### config.mk
export PLATFORM = ihp-sg13g2
export DESIGN_NAME = div_ctrl
export DESIGN_NICKNAME = d
export VERILOG_FILES = /design/src/rtl/div_pkg.sv /design/src/rtl/div_step.sv /design/src/rtl/div_ctrl.sv
export SDC_FILE = /design/constraint.sdc
export NUM_CORES = 1
export LEC_CHECK = 0
export ABC_CLOCK_PERIOD_IN_PS = 1550
export CORE_AREA = 24 24 124 127
export DETAILED_ROUTE_END_ITERATION = 8
export DIE_AREA = 0 0 148 151
export DONT_BUFFER_PORTS = 1
export GPL_TIMING_DRIVEN = 0
export PLACE_DENSITY = 0.57
export SLEW_MARGIN = 10
export SYNTH_ARGS = -nofsm -noshare
export SYNTH_HDL_FRONTEND = slang
export SYNTH_SLANG_ARGS = --single-unit
### constraint.sdc
create_clock -name clk -period 1.55 [get_ports clk]
set_input_delay 0.31 -clock clk [delete_from_list [all_inputs] [get_ports clk]]
set_output_delay 0.31 -clock clk [all_outputs]
set_load 0.02 [all_outputs]
### src/rtl/div_pkg.sv
// Shared types and constants for the sequential restoring divider.
package div_pkg;

    localparam int DIV_W_DEFAULT = 6;
    localparam int DIV_W_MAX     = 64;

    // Quotient reported on divide-by-zero; sliced to the operand width by users.
    localparam logic [DIV_W_MAX-1:0] DIV_Q_DBZ = '1;

    typedef enum logic [1:0] {
        IDLE,
        CALC,
        DONE
    } div_state_e;

    // Iteration counter must hold the value WIDTH itself.
    function automatic int div_cnt_w(input int w);
        return $clog2(w + 1);
    endfunction

endpackage

### src/rtl/div_step.sv
// One restoring-division iteration: shift in a dividend bit, trial-subtract the divisor.
module div_step #(
    parameter int WIDTH = 6
) (
    input  logic [WIDTH:0]   rem,
    input  logic             dvd_msb,
    input  logic [WIDTH-1:0] divisor,
    output logic [WIDTH:0]   rem_nxt,
    output logic             q_bit
);

    logic [WIDTH:0] rem_sh;
    logic [WIDTH:0] diff;

    always_comb begin
        rem_sh  = {rem[WIDTH-1:0], dvd_msb};
        diff    = rem_sh - {1'b0, divisor};
        // Either top bit set means the shifted value already exceeds any WIDTH-bit divisor;
        // otherwise bit WIDTH of the difference is the borrow.
        q_bit   = rem[WIDTH] | rem_sh[WIDTH] | ~diff[WIDTH];
        rem_nxt = q_bit ? {1'b0, diff[WIDTH-1:0]} : {1'b0, rem_sh[WIDTH-1:0]};
    end

endmodule

### src/rtl/div_ctrl.sv
// Sequential unsigned divider: one quotient bit per clock, done pulse when q/r are valid.
module div_ctrl
    import div_pkg::*;
#(
    parameter int WIDTH = DIV_W_DEFAULT
) (
    input  logic             clk,
    input  logic             rst_n,
    input  logic             start,
    input  logic [WIDTH-1:0] a,
    input  logic [WIDTH-1:0] b,
    output logic             busy,
    output logic             done,
    output logic [WIDTH-1:0] q,
    output logic [WIDTH-1:0] r,
    output logic             dbz
);

    localparam int CNT_W = div_cnt_w(WIDTH);

    div_state_e       state_q, state_d;
    logic [CNT_W-1:0] cnt_q, cnt_d;
    logic [WIDTH-1:0] q_q, q_d;
    logic [WIDTH-1:0] r_q, r_d;
    logic             dbz_q, dbz_d;

    logic [WIDTH-1:0] dvd_q, dvd_d;
    logic [WIDTH-1:0] dsr_q, dsr_d;
    logic [WIDTH:0]   rem_q, rem_d;
    logic [WIDTH-1:0] quo_q, quo_d;

    logic [WIDTH:0]   rem_nxt;
    logic             q_bit;
    logic [WIDTH-1:0] quo_nxt;

    div_step #(.WIDTH(WIDTH)) u_step (
        .rem     (rem_q),
        .dvd_msb (dvd_q[WIDTH-1]),
        .divisor (dsr_q),
        .rem_nxt (rem_nxt),
        .q_bit   (q_bit)
    );

    always_comb begin
        quo_nxt = WIDTH'({quo_q, q_bit});
        state_d = state_q;
        cnt_d   = cnt_q;
        q_d     = q_q;
        r_d     = r_q;
        dbz_d   = dbz_q;
        dvd_d   = dvd_q;
        dsr_d   = dsr_q;
        rem_d   = rem_q;
        quo_d   = quo_q;

        case (state_q)
            IDLE, DONE: begin
                state_d = IDLE;
                if (start) begin
                    if (b != '0) begin
                        dvd_d   = a;
                        dsr_d   = b;
                        rem_d   = '0;
                        quo_d   = '0;
                        cnt_d   = CNT_W'(WIDTH);
                        state_d = CALC;
                    end else begin
                        // Divide-by-zero skips the datapath and reports immediately.
                        q_d     = DIV_Q_DBZ[WIDTH-1:0];
                        r_d     = a;
                        dbz_d   = 1'b1;
                        state_d = DONE;
                    end
                end
            end
            CALC: begin
                dvd_d = dvd_q << 1;
                rem_d = rem_nxt;
                quo_d = quo_nxt;
                cnt_d = cnt_q - CNT_W'(1);
                if (cnt_q == CNT_W'(1)) begin
                    q_d     = quo_nxt;
                    r_d     = rem_nxt[WIDTH-1:0];
                    dbz_d   = 1'b0;
                    state_d = DONE;
                end
            end
            default: state_d = IDLE;
        endcase
    end

    always_ff @(posedge clk or negedge rst_n) begin
        if (!rst_n) begin
            state_q <= IDLE;
            cnt_q   <= '0;
            q_q     <= '0;
            r_q     <= '0;
            dbz_q   <= 1'b0;
        end else begin
            state_q <= state_d;
            cnt_q   <= cnt_d;
            q_q     <= q_d;
            r_q     <= r_d;
            dbz_q   <= dbz_d;
        end
    end

    // Working registers are only meaningful in CALC, so they carry no reset.
    always_ff @(posedge clk) begin
        dvd_q <= dvd_d;
        dsr_q <= dsr_d;
        rem_q <= rem_d;
        quo_q <= quo_d;
    end

    assign busy = (state_q == CALC);
    assign done = (state_q == DONE);
    assign q    = q_q;
    assign r    = r_q;
    assign dbz  = dbz_q;

endmodule
==> results of run 1 <==
sequential cells by signal, indices dropped and copies added (netlist names):
name and count:
rem_q 6, dsr_q 6, r 6, cnt_q 3
dbz 1, dvd_q 6, q 6, state_q 2
quo_q 5
synth_stat cells, drive strengths merged:
library cell and count:
or2 1, and2 11, a22oi 7, nor3 5, tiehi 1, a21o 5
o21ai 32, inv 21, a221oi 2, xor2 1, xnor2 5, nor4 2
nand2b 8, buf 8, or3 1, dfrbpq 41, nand2 18, a21oi 26
nand3 6, nor2 24, mux2 9, nand3b 3, and3 1, nor2b 7
worst min path at each step:
stage / from / endpoint / depth (start not counted)
detailed placement: dvd_q[2]$_DFFE_PP_ / dvd_q[3]$_DFFE_PP_ / 2
floorplan: dvd_q[0]$_SDFFCE_PP0P_ / dvd_q[1]$_DFFE_PP_ / 2
global placement: dvd_q[2]$_DFFE_PP_ / dvd_q[3]$_DFFE_PP_ / 2
finish: rst_n / q[5]$_DFFE_PN0P_ / 0
global route: rst_n / q[5]$_DFFE_PN0P_ / 0
CTS: rst_n / q[5]$_DFFE_PN0P_ / 0
power by group through the flow:
stage	registers [W]	logic, W	clock network (W)
floorplan	0.00230	0.00117	0
global placement	0.00239	0.00142	0
detailed placement	0.00240	0.00147	0
CTS	0.00238	0.00148	0.000503
global route	0.00243	0.00170	0.000549
finish	0.00237	0.00148	0.000482
what timing repair did:
action,in CTS,in global routing
endpoints found under the setup margin,0,5
setup buffers,0,0
resized for setup,0,2
kinds of logic (layout without fill, tap and decap cells):
family	count (synthesis)	after routing	synth area share
xor gates and xnor gates	6	6	0.02228
and+or+nand+nor	87	87	0.1954
AOI/OAI and AO/OA	72	72	0.1791
buffers and inverters	29	53	0.04594
DFF	41	41	0.5137
other	1	23	0.001856
muxes	9	9	0.04177
through the flow:
step	setup TNS, ns	hold WS, ns	util	cell area [sq um]
5_1_grt	0	0.1455	0.4382	4300
3_3_place_gp	0	0.2721	0.4148	4070
3_5_place_dp	-0.1672	0.2740	0.4207	4128
2_1_floorplan	0	0.2626	-	4070
6_report	0	0.1744	0.4382	4300
4_1_cts	0	0.1675	0.4379	4297
per-layer routing:
| layer | GRT usage | vias to the layer above | wire [um] |
|---|---|---|---|
| Metal1 | - | 930 | - |
| Metal2 | 0.1265 | 802 | 3883 |
| Metal3 | 0.08092 | 34 | 3399 |
| Metal4 | 0.0008448 | 2 | 236 |
| Metal5 | 0 | - | 40 |
layout make-up:
type,count,area [sq um]
fillers,635,5512
flip-flops and latches,41,2010
multi-input cells,174,1715
tie cells,23,166.9
clock buffers,9,130.6
inverters,21,114.3
plain buffers,8,65.32
repair buffers,8,59.88
clock inverters,7,38.10
==> qor.yml, run 1 <==
crit_end: "rem_q[5]$_SDFFCE_PN0P_"
fp-row-count: 26
cts_buffers: 9
cp_cell_sequence: "nor2b_2, o21ai_1, a21oi_1, nand3b_1, a22oi_1, mux2_1, a21o_1"
postRouteAntennaNets: 0
period_needed_ns: 1.399
period_share: 0.9028
routabilityCongestion: 0.4740
p_per_area_nw_per_um2: 1008
grt_pass1_vias: 1902
pre_cts_slack_ns: -0.02727
start_util: 0.3985
drt_drc_violations_left: 0
yosysWarnings: 1
antenna_found_initial: 0
synth_seq_cells: 41
dpl.cell_count: 275
crit_buf_inv: 0
p_clk_frac: 0.111
seq_area_frac_synth: 0.5137
layout_common_cells: "40 x dfrbpq_1, 32 x o21ai_1, 28 x inv_1"
synthTopCellsByArea: "dfrbpq_1 51%, o21ai_1 7.4%, a21oi_1 5.8%, nor2_1 4.3%, mux2_1 4.2%"
cts-root-buf: "buf_4"
grt_max_degree: 19
diodes: 0
ir_worst_vdd_mv: 10.61
syn_inst: 245
overflow: 0
drv_fanout: 0
die_y_um: 151
tightest_slew_ns: 0.2724
start_kind: "flop"
htreeDepth: 3
dp_hpwl_um: 5815
tritoncts: "done"
p_total_w: 0.004334
clock_tree.buffer_depth: 2
setup_viol: 0
syn-cell-area_sq_um: 3910
setup_ws_ns: 0.1506
reg2reg_depth: 7
internal_power_w: 0.002920
coreArea_sq_um: 9812
r2r_slack_ns: 0.15
arrival_ns: 1.52
syn_avg_cell_area_sq_um: 15.96
num_io_pins: 30
path_class: "reg2reg"
setup.worst_path.end_class: "flop"
comb_power_share: 0.342
fmax_mhz: 714.6
clkSinkCount: 41
hold_buffers: 0
crit_start: "dsr_q[0]$_DFFE_PP_"
hold_viol_final: 0
grt_first_pass_wirelength_um: 12130
reg2reg_from: "dsr_q[0]$_DFFE_PP_"
clock-skew-final_ns: 0.002988
final_cells: 291
port_buffers: 0
slowest_stage: "dfrbpq_1"
synth_top_area_frac: 0.5137
rsz0062_at_grt: "no"
nWellTaps: 0
power.net_switching_w: 0.001413
cp.required_ns: 1.67
drive_gt1_frac: 0.07560
die_area_sq_um: 22350
syn_to_final_growth_pct: 9.977
yosysTopAreaCell: "dfrbpq_1"
routed_wl_um: 7560
seq_power_share: 0.547
via_count: 1768
slowest_delay_ns: 0.22
wl_per_cell_um: 25.98
hold_class: "in2async"
status: "completed"
crit_cells: 7
firstDrtPassIters: 4
final_common_cell: "dfrbpq_1"
leakagePower_nw: 355.1
viasPerCell: 6.076
grt_use_total: 0.05062
reg2reg_to: "rem_q[5]$_SDFFCE_PN0P_"
fp.dieW_um: 148
max_slew_margin: 0.8914
clkTransAtPathRegs_ns: 0.04
synth_cell_types: 31
drv_cap: 0
first_iter_violations: 130
maxSlewViolCount: 0
crit_fanout: 4
final_nets: 301
critical-path-top-delay-family: "compound AO/OA/AOI/OAI gates"
clock_latency_ns: 0.23
swShare: 0.3261
Power figures use the tool's default switching activity.
==> run 2, diff against run 1 <==
- CTS_BUF_LIST: default -> sg13g2_buf_8
==> qor.yml, run 2 (same netlist as run 1, synthesis figures left out) <==
drt_drc_violations_left: 0
drv_cap: 0
grt_pass1_vias: 1904
final_cells: 291
port_buffers: 0
p_clk_frac: 0.159
period_share: 0.9055
tritoncts: "done"
clkSinkCount: 41
htreeDepth: 3
max_slew_margin: 0.8985
postLayoutCellArea_sq_um: 4382
drive_gt1_frac: 0.07560
hold_buffers: 0
grt_use_total: 0.05062
setup.worst_path.end_class: "flop"
rsz0062_at_grt: "no"
first_iter_violations: 143
viasPerCell: 6.076
cp.required_ns: 1.59
busiest_layer: "Metal2"
seq_power_share: 0.517
grt_first_pass_wirelength_um: 12120
num_io_pins: 30
dp_hpwl_um: 5815
fp-row-count: 26
final_nets: 301
hold_viol_final: 0
syn_to_final_growth_pct: 12.07
routabilityCongestion: 0.4740
firstDrtPassIters: 5
routed-wl-metal3_um: 3422
cts_buffers: 9
status: "completed"
wl_metal4_um: 274
p_per_area_nw_per_um2: 1048
place_area_sq_um: 4128
leakagePower_nw: 354.3
postRouteAntennaNets: 0
dpl.cell_count: 275
n_fill_cell: 626
crit_fanout: 8
die_area_sq_um: 22350
drv_fanout: 0
arrival_ns: 1.44
cts-root-buf: "buf_8"
wl_per_cell_um: 25.95
swShare: 0.3163
routed_wl_um: 7552
nWellTaps: 0
use_metal4: 0.0008448
diodes: 0
drt-metal2-wl_um: 3807
clkTransAtPathRegs_ns: 0.03
ir_worst_vdd_mv: 10.62
start_util: 0.3985
tightest_slew_ns: 0.2546
clock_tree.buffer_depth: 2
power.net_switching_w: 0.001452
fmax_mhz: 712.5
grt_use_metal3: 0.08092
period_needed_ns: 1.404
die_y_um: 151
hold_class: "in2async"
final_common_cell: "dfrbpq_1"
overflow: 0
reg2reg_depth: 7
start_kind: "input pin"
via_count: 1768
fp.dieW_um: 148
coreArea_sq_um: 9812
antenna_found_initial: 0
maxSlewViolCount: 0
path_class: "in2reg"
use_metal2: 0.1265
grt_max_degree: 19
setup_viol: 0
layout_common_cells: "40 x dfrbpq_1, 32 x o21ai_1, 28 x inv_1"
internal_power_w: 0.003139
comb_power_share: 0.324
clock-skew-final_ns: 0.002244
clock_latency_ns: 0.17
## run 2: changes by cell type in the layout (fill, tap and decap cells not counted)
cell / change
buf_4: -9
buf_8: +9
## run 2: cell type report
type	instances	area, sq um	share of cell area
plain buffers	8	65.32	0.01491
flip-flops and latches	41	2010	0.4588
multi-input cells	174	1715	0.3913
repair buffers	8	59.88	0.01366
clock inverters	7	38.10	0.008696
inverters	21	114.3	0.02609
tie cells	23	166.9	0.03810
clock buffers	9	212.3	0.04845
## run 2: per-layer routing
layer   vias up  part of all wire
Metal1      931                 -
Metal2      801              0.50
Metal3       32              0.45
Metal4        4             0.036
Metal5        -            0.0064
## run 2: final timing paths
| check | startpoint | endpoint | slack, ns |
|---|---|---|---|
| max | b[2] | quo_q[3]$_SDFFCE_PN0P_ | 0.15 |
| min | rst_n | q[5]$_DFFE_PN0P_ | 0.24 |
| max reg2reg | dsr_q[0]$_DFFE_PP_ | rem_q[5]$_SDFFCE_PN0P_ | 0.15 |
| min reg2reg | dvd_q[2]$_DFFE_PP_ | dvd_q[3]$_DFFE_PP_ | 0.28 |
| max in group asynchronous | rst_n | state_q[0]$_DFFE_PN0P_ | 1.29 |
| min in group clk | a[0] | dvd_q[0]$_SDFFCE_PP0P_ | 0.26 |
## run 2: power by group through the flow
| stage | clock (W) | sequential [W] | combinational, W |
|---|---|---|---|
| after detailed placement | 0 | 0.00240 | 0.00147 |
| after CTS | 0.000750 | 0.00239 | 0.00148 |
| final | 0.000731 | 0.00237 | 0.00149 |
| after global routing | 0.000798 | 0.00243 | 0.00170 |
| after global placement | 0 | 0.00239 | 0.00142 |
| after floorplan | 0 | 0.00230 | 0.00117 |
## run 2: what timing repair did
item,4_1_cts,5_1_grt
endpoints found under the setup margin,0,4
resized for setup,0,2
setup buffers,0,0
## run 2: critical path, stage by stage
cell,delay (ns)
nor4_1,0.18
nand2_1,0.15
buf_1,0.17
nand2_2,0.12
buf_2,0.14
buf_1,0.20
nand3_1,0.13
o21ai_1,0.05
## run 2: through the flow
| step | hold slack, ns | TNS, ns | utilization | power (W) | setup slack [ns] |
|---|---|---|---|---|---|
| 2_1_floorplan | 0.2626 | 0 | - | 0.003471 | 0.3059 |
| 3_3_place_gp | 0.2721 | 0 | 0.4148 | 0.003810 | 0.05788 |
| 3_5_place_dp | 0.2740 | -0.1672 | 0.4207 | 0.003864 | -0.02727 |
| 4_1_cts | 0.2299 | 0 | 0.4462 | 0.004621 | 0.1137 |
| 5_1_grt | 0.2190 | 0 | 0.4466 | 0.004930 | 0.02372 |
| 6_report | 0.2361 | 0 | 0.4466 | 0.004591 | 0.1465 |
==> run 3, diff against run 2 <==
- CORE_AREA: 24 24 124 127 -> 24 24 125 128
- DIE_AREA: 0 0 148 151 -> 0 0 149 152
- SYNTH_HIERARCHICAL: default -> 1
==> qor.yml, run 3 <==
setup_viol: 0
cts-root-buf: "buf_8"
crit_fanout: 5
yosysWarnings: 4
hold_viol_final: 0
period_share: 0.9458
cts_buffers: 9
leakagePower_nw: 358.2
fmax_mhz: 682.2
synthTopCellsByArea: "dfrbpq_1 52%, mux2_1 7.4%, a21o_1 4.5%, o21ai_1 3.2%, nand2b_1 3.0%"
arrival_ns: 1.52
antenna_found_initial: 0
wl_per_cell_um: 26.51
routed_wl_um: 7238
max_slew_margin: 0.8896
start_util: 0.3969
path_class: "reg2reg"
overflow: 0
viasPerCell: 5.637
p_per_area_nw_per_um2: 1132
syn_to_final_growth_pct: 15.14
synth_comb_area_leader: "simple AND/OR/NAND/NOR gates"
p_total_w: 0.005125
synth_compound_area_frac: 0.1269
clock-skew-final_ns: 0.002673
grt_first_pass_wirelength_um: 11260
hold_buffers: 0
hold_class: "in2async"
postRouteAntennaNets: 0
clock_tree.buffer_depth: 2
status: "completed"
cp.required_ns: 1.61
clkSinkCount: 42
syn_inst: 216
maxSlewViolCount: 0
layout_common_cells: "38 x dfrbpq_1, 24 x tiehi, 19 x inv_1"
dp_hpwl_um: 5586
grt_use_total: 0.04613
pre_cts_slack_ns: -0.1986
setup_ws_ns: 0.08408
coreArea_sq_um: 9907
reg2reg_depth: 10
synth_ff_type: "dfrbpq_1"
yosys.area_share.simple: 0.1689
top_register: "rem_q"
drv_cap: 0
routabilityCongestion: 0.4877
num_io_pins: 30
drv_fanout: 0
final_common_cell: "dfrbpq_1"
clock_latency_ns: 0.17
ir_worst_vdd_mv: 7.729
firstDrtPassIters: 4
syn_avg_cell_area_sq_um: 18.20
first_iter_violations: 90
n_fill_cell: 601
htreeDepth: 3
via_count: 1539
synth_xor_area_frac: 0.02954
postLayoutCellArea_sq_um: 4527
nWellTaps: 0
final_nets: 284
die_area_sq_um: 22650
drt_drc_violations_left: 0
fp-row-count: 26
period_needed_ns: 1.466
grt_max_degree: 19
port_buffers: 0
yosysMostFrequentCell: "dfrbpq_1"
grt_pass1_vias: 1643
tightest_slew_ns: 0.2768
seq_area_frac_synth: 0.5233
synth_seq_cells: 42
yosysTopAreaCell: "dfrbpq_1"
drive_gt1_frac: 0.1502
die_y_um: 152
fp.dieW_um: 149
synth_cell_types: 28
tritoncts: "done"
place_area_sq_um: 4164
synthMuxAreaShare: 0.09414
largest_register_ffs: 7
setup.worst_path.end_class: "flop"
diodes: 0
synth_top_area_frac: 0.5233
start_kind: "flop"
syn-cell-area_sq_um: 3932
synth.top_cells.by_count: "42 x dfrbpq_1, 16 x mux2_1, 16 x nand2_1"
clkTransAtPathRegs_ns: 0.03
==> run 3: worst paths after layout <==
path / startpoint / endpoint / slack [ns]
setup / recovery: dvd_q[5]$_DFFE_PP_ / r[5]$_DFFE_PN0P_ / 0.08
hold / removal: rst_n / dbz$_DFFE_PN0P_ / 0.23
setup reg to reg: dvd_q[5]$_DFFE_PP_ / r[5]$_DFFE_PN0P_ / 0.08
hold reg to reg: dvd_q[4]$_DFFE_PP_ / dvd_q[4]$_DFFE_PP_ / 0.29
max in group asynchronous: rst_n / r[1]$_DFFE_PN0P_ / 1.29
min in group clk: a[0] / dvd_q[0]$_SDFFCE_PP0P_ / 0.25
==> run 3: what timing repair did <==
item | CTS | global route
endpoints found under the setup margin | 17 | 21
pin swaps | 1 | 3
resized for setup | 3 | 11
setup buffers | 2 | 8
==> run 3: stage by stage <==
stage	hold slack (ns)	cells	utilization	TNS (ns)
floorplan	0.2645	239	-	0
global placement	0.2788	239	0.4137	-0.5239
detailed placement	0.2822	248	0.4203	-1.832
CTS	0.2310	265	0.4473	-0.007706
global route	0.2234	273	0.4570	-0.002399
finish	0.2349	273	0.4570	0
==> run 3: critical path, cell delays in order, from the launching register on <==
cell      delay [ns]
dfrbpq_2        0.19
nand2b_2        0.10
a21oi_2         0.09
o21ai_1         0.17
buf_1           0.11
a21oi_1         0.08
nor2_1          0.09
mux2_1          0.19
and2_1          0.10
a21o_1          0.11
mux2_1          0.10
==> run 3: logic make-up (layout without fill, tap and decap cells) <==
| kind of cell | Yosys count | count (layout) |
|---|---|---|
| compound gates | 46 | 46 |
| buf+inv | 23 | 57 |
| flops | 42 | 42 |
| simple gates | 75 | 75 |
| xor+xnor | 8 | 8 |
| mux | 20 | 20 |
| other cells | 2 | 25 |
==> run 3: layout make-up <==
class / instances / area, sq um / share of cell area
repair buffers: 19 / 147.0 / 0.03246
inverters: 14 / 78.02 / 0.01723
tie cells: 25 / 181.4 / 0.04008
plain buffers: 9 / 134.3 / 0.02966
clock buffers: 9 / 212.3 / 0.04689
clock inverters: 6 / 32.66 / 0.007214
flip-flops and latches: 42 / 2065 / 0.4561
multi-input cells: 149 / 1677 / 0.3703
==> run 3: per-layer routing <==
metal / vias up / track usage / wire (um)
Metal1: 850 / - / -
Metal2: 678 / 0.1142 / 4005
Metal3: 11 / 0.07400 / 3195
Metal4: 0 / 0 / 36
Metal5: - / 0 / 0
==> run 3: power breakdown <==
group / switching (W) / total, W / internal [W]
logic: 0.000870 / 0.00186 / 0.000992
registers: 0.000339 / 0.00253 / 0.00219
clock network: 0.000296 / 0.000735 / 0.000438
total: 0.00151 / 0.00512 / 0.00362
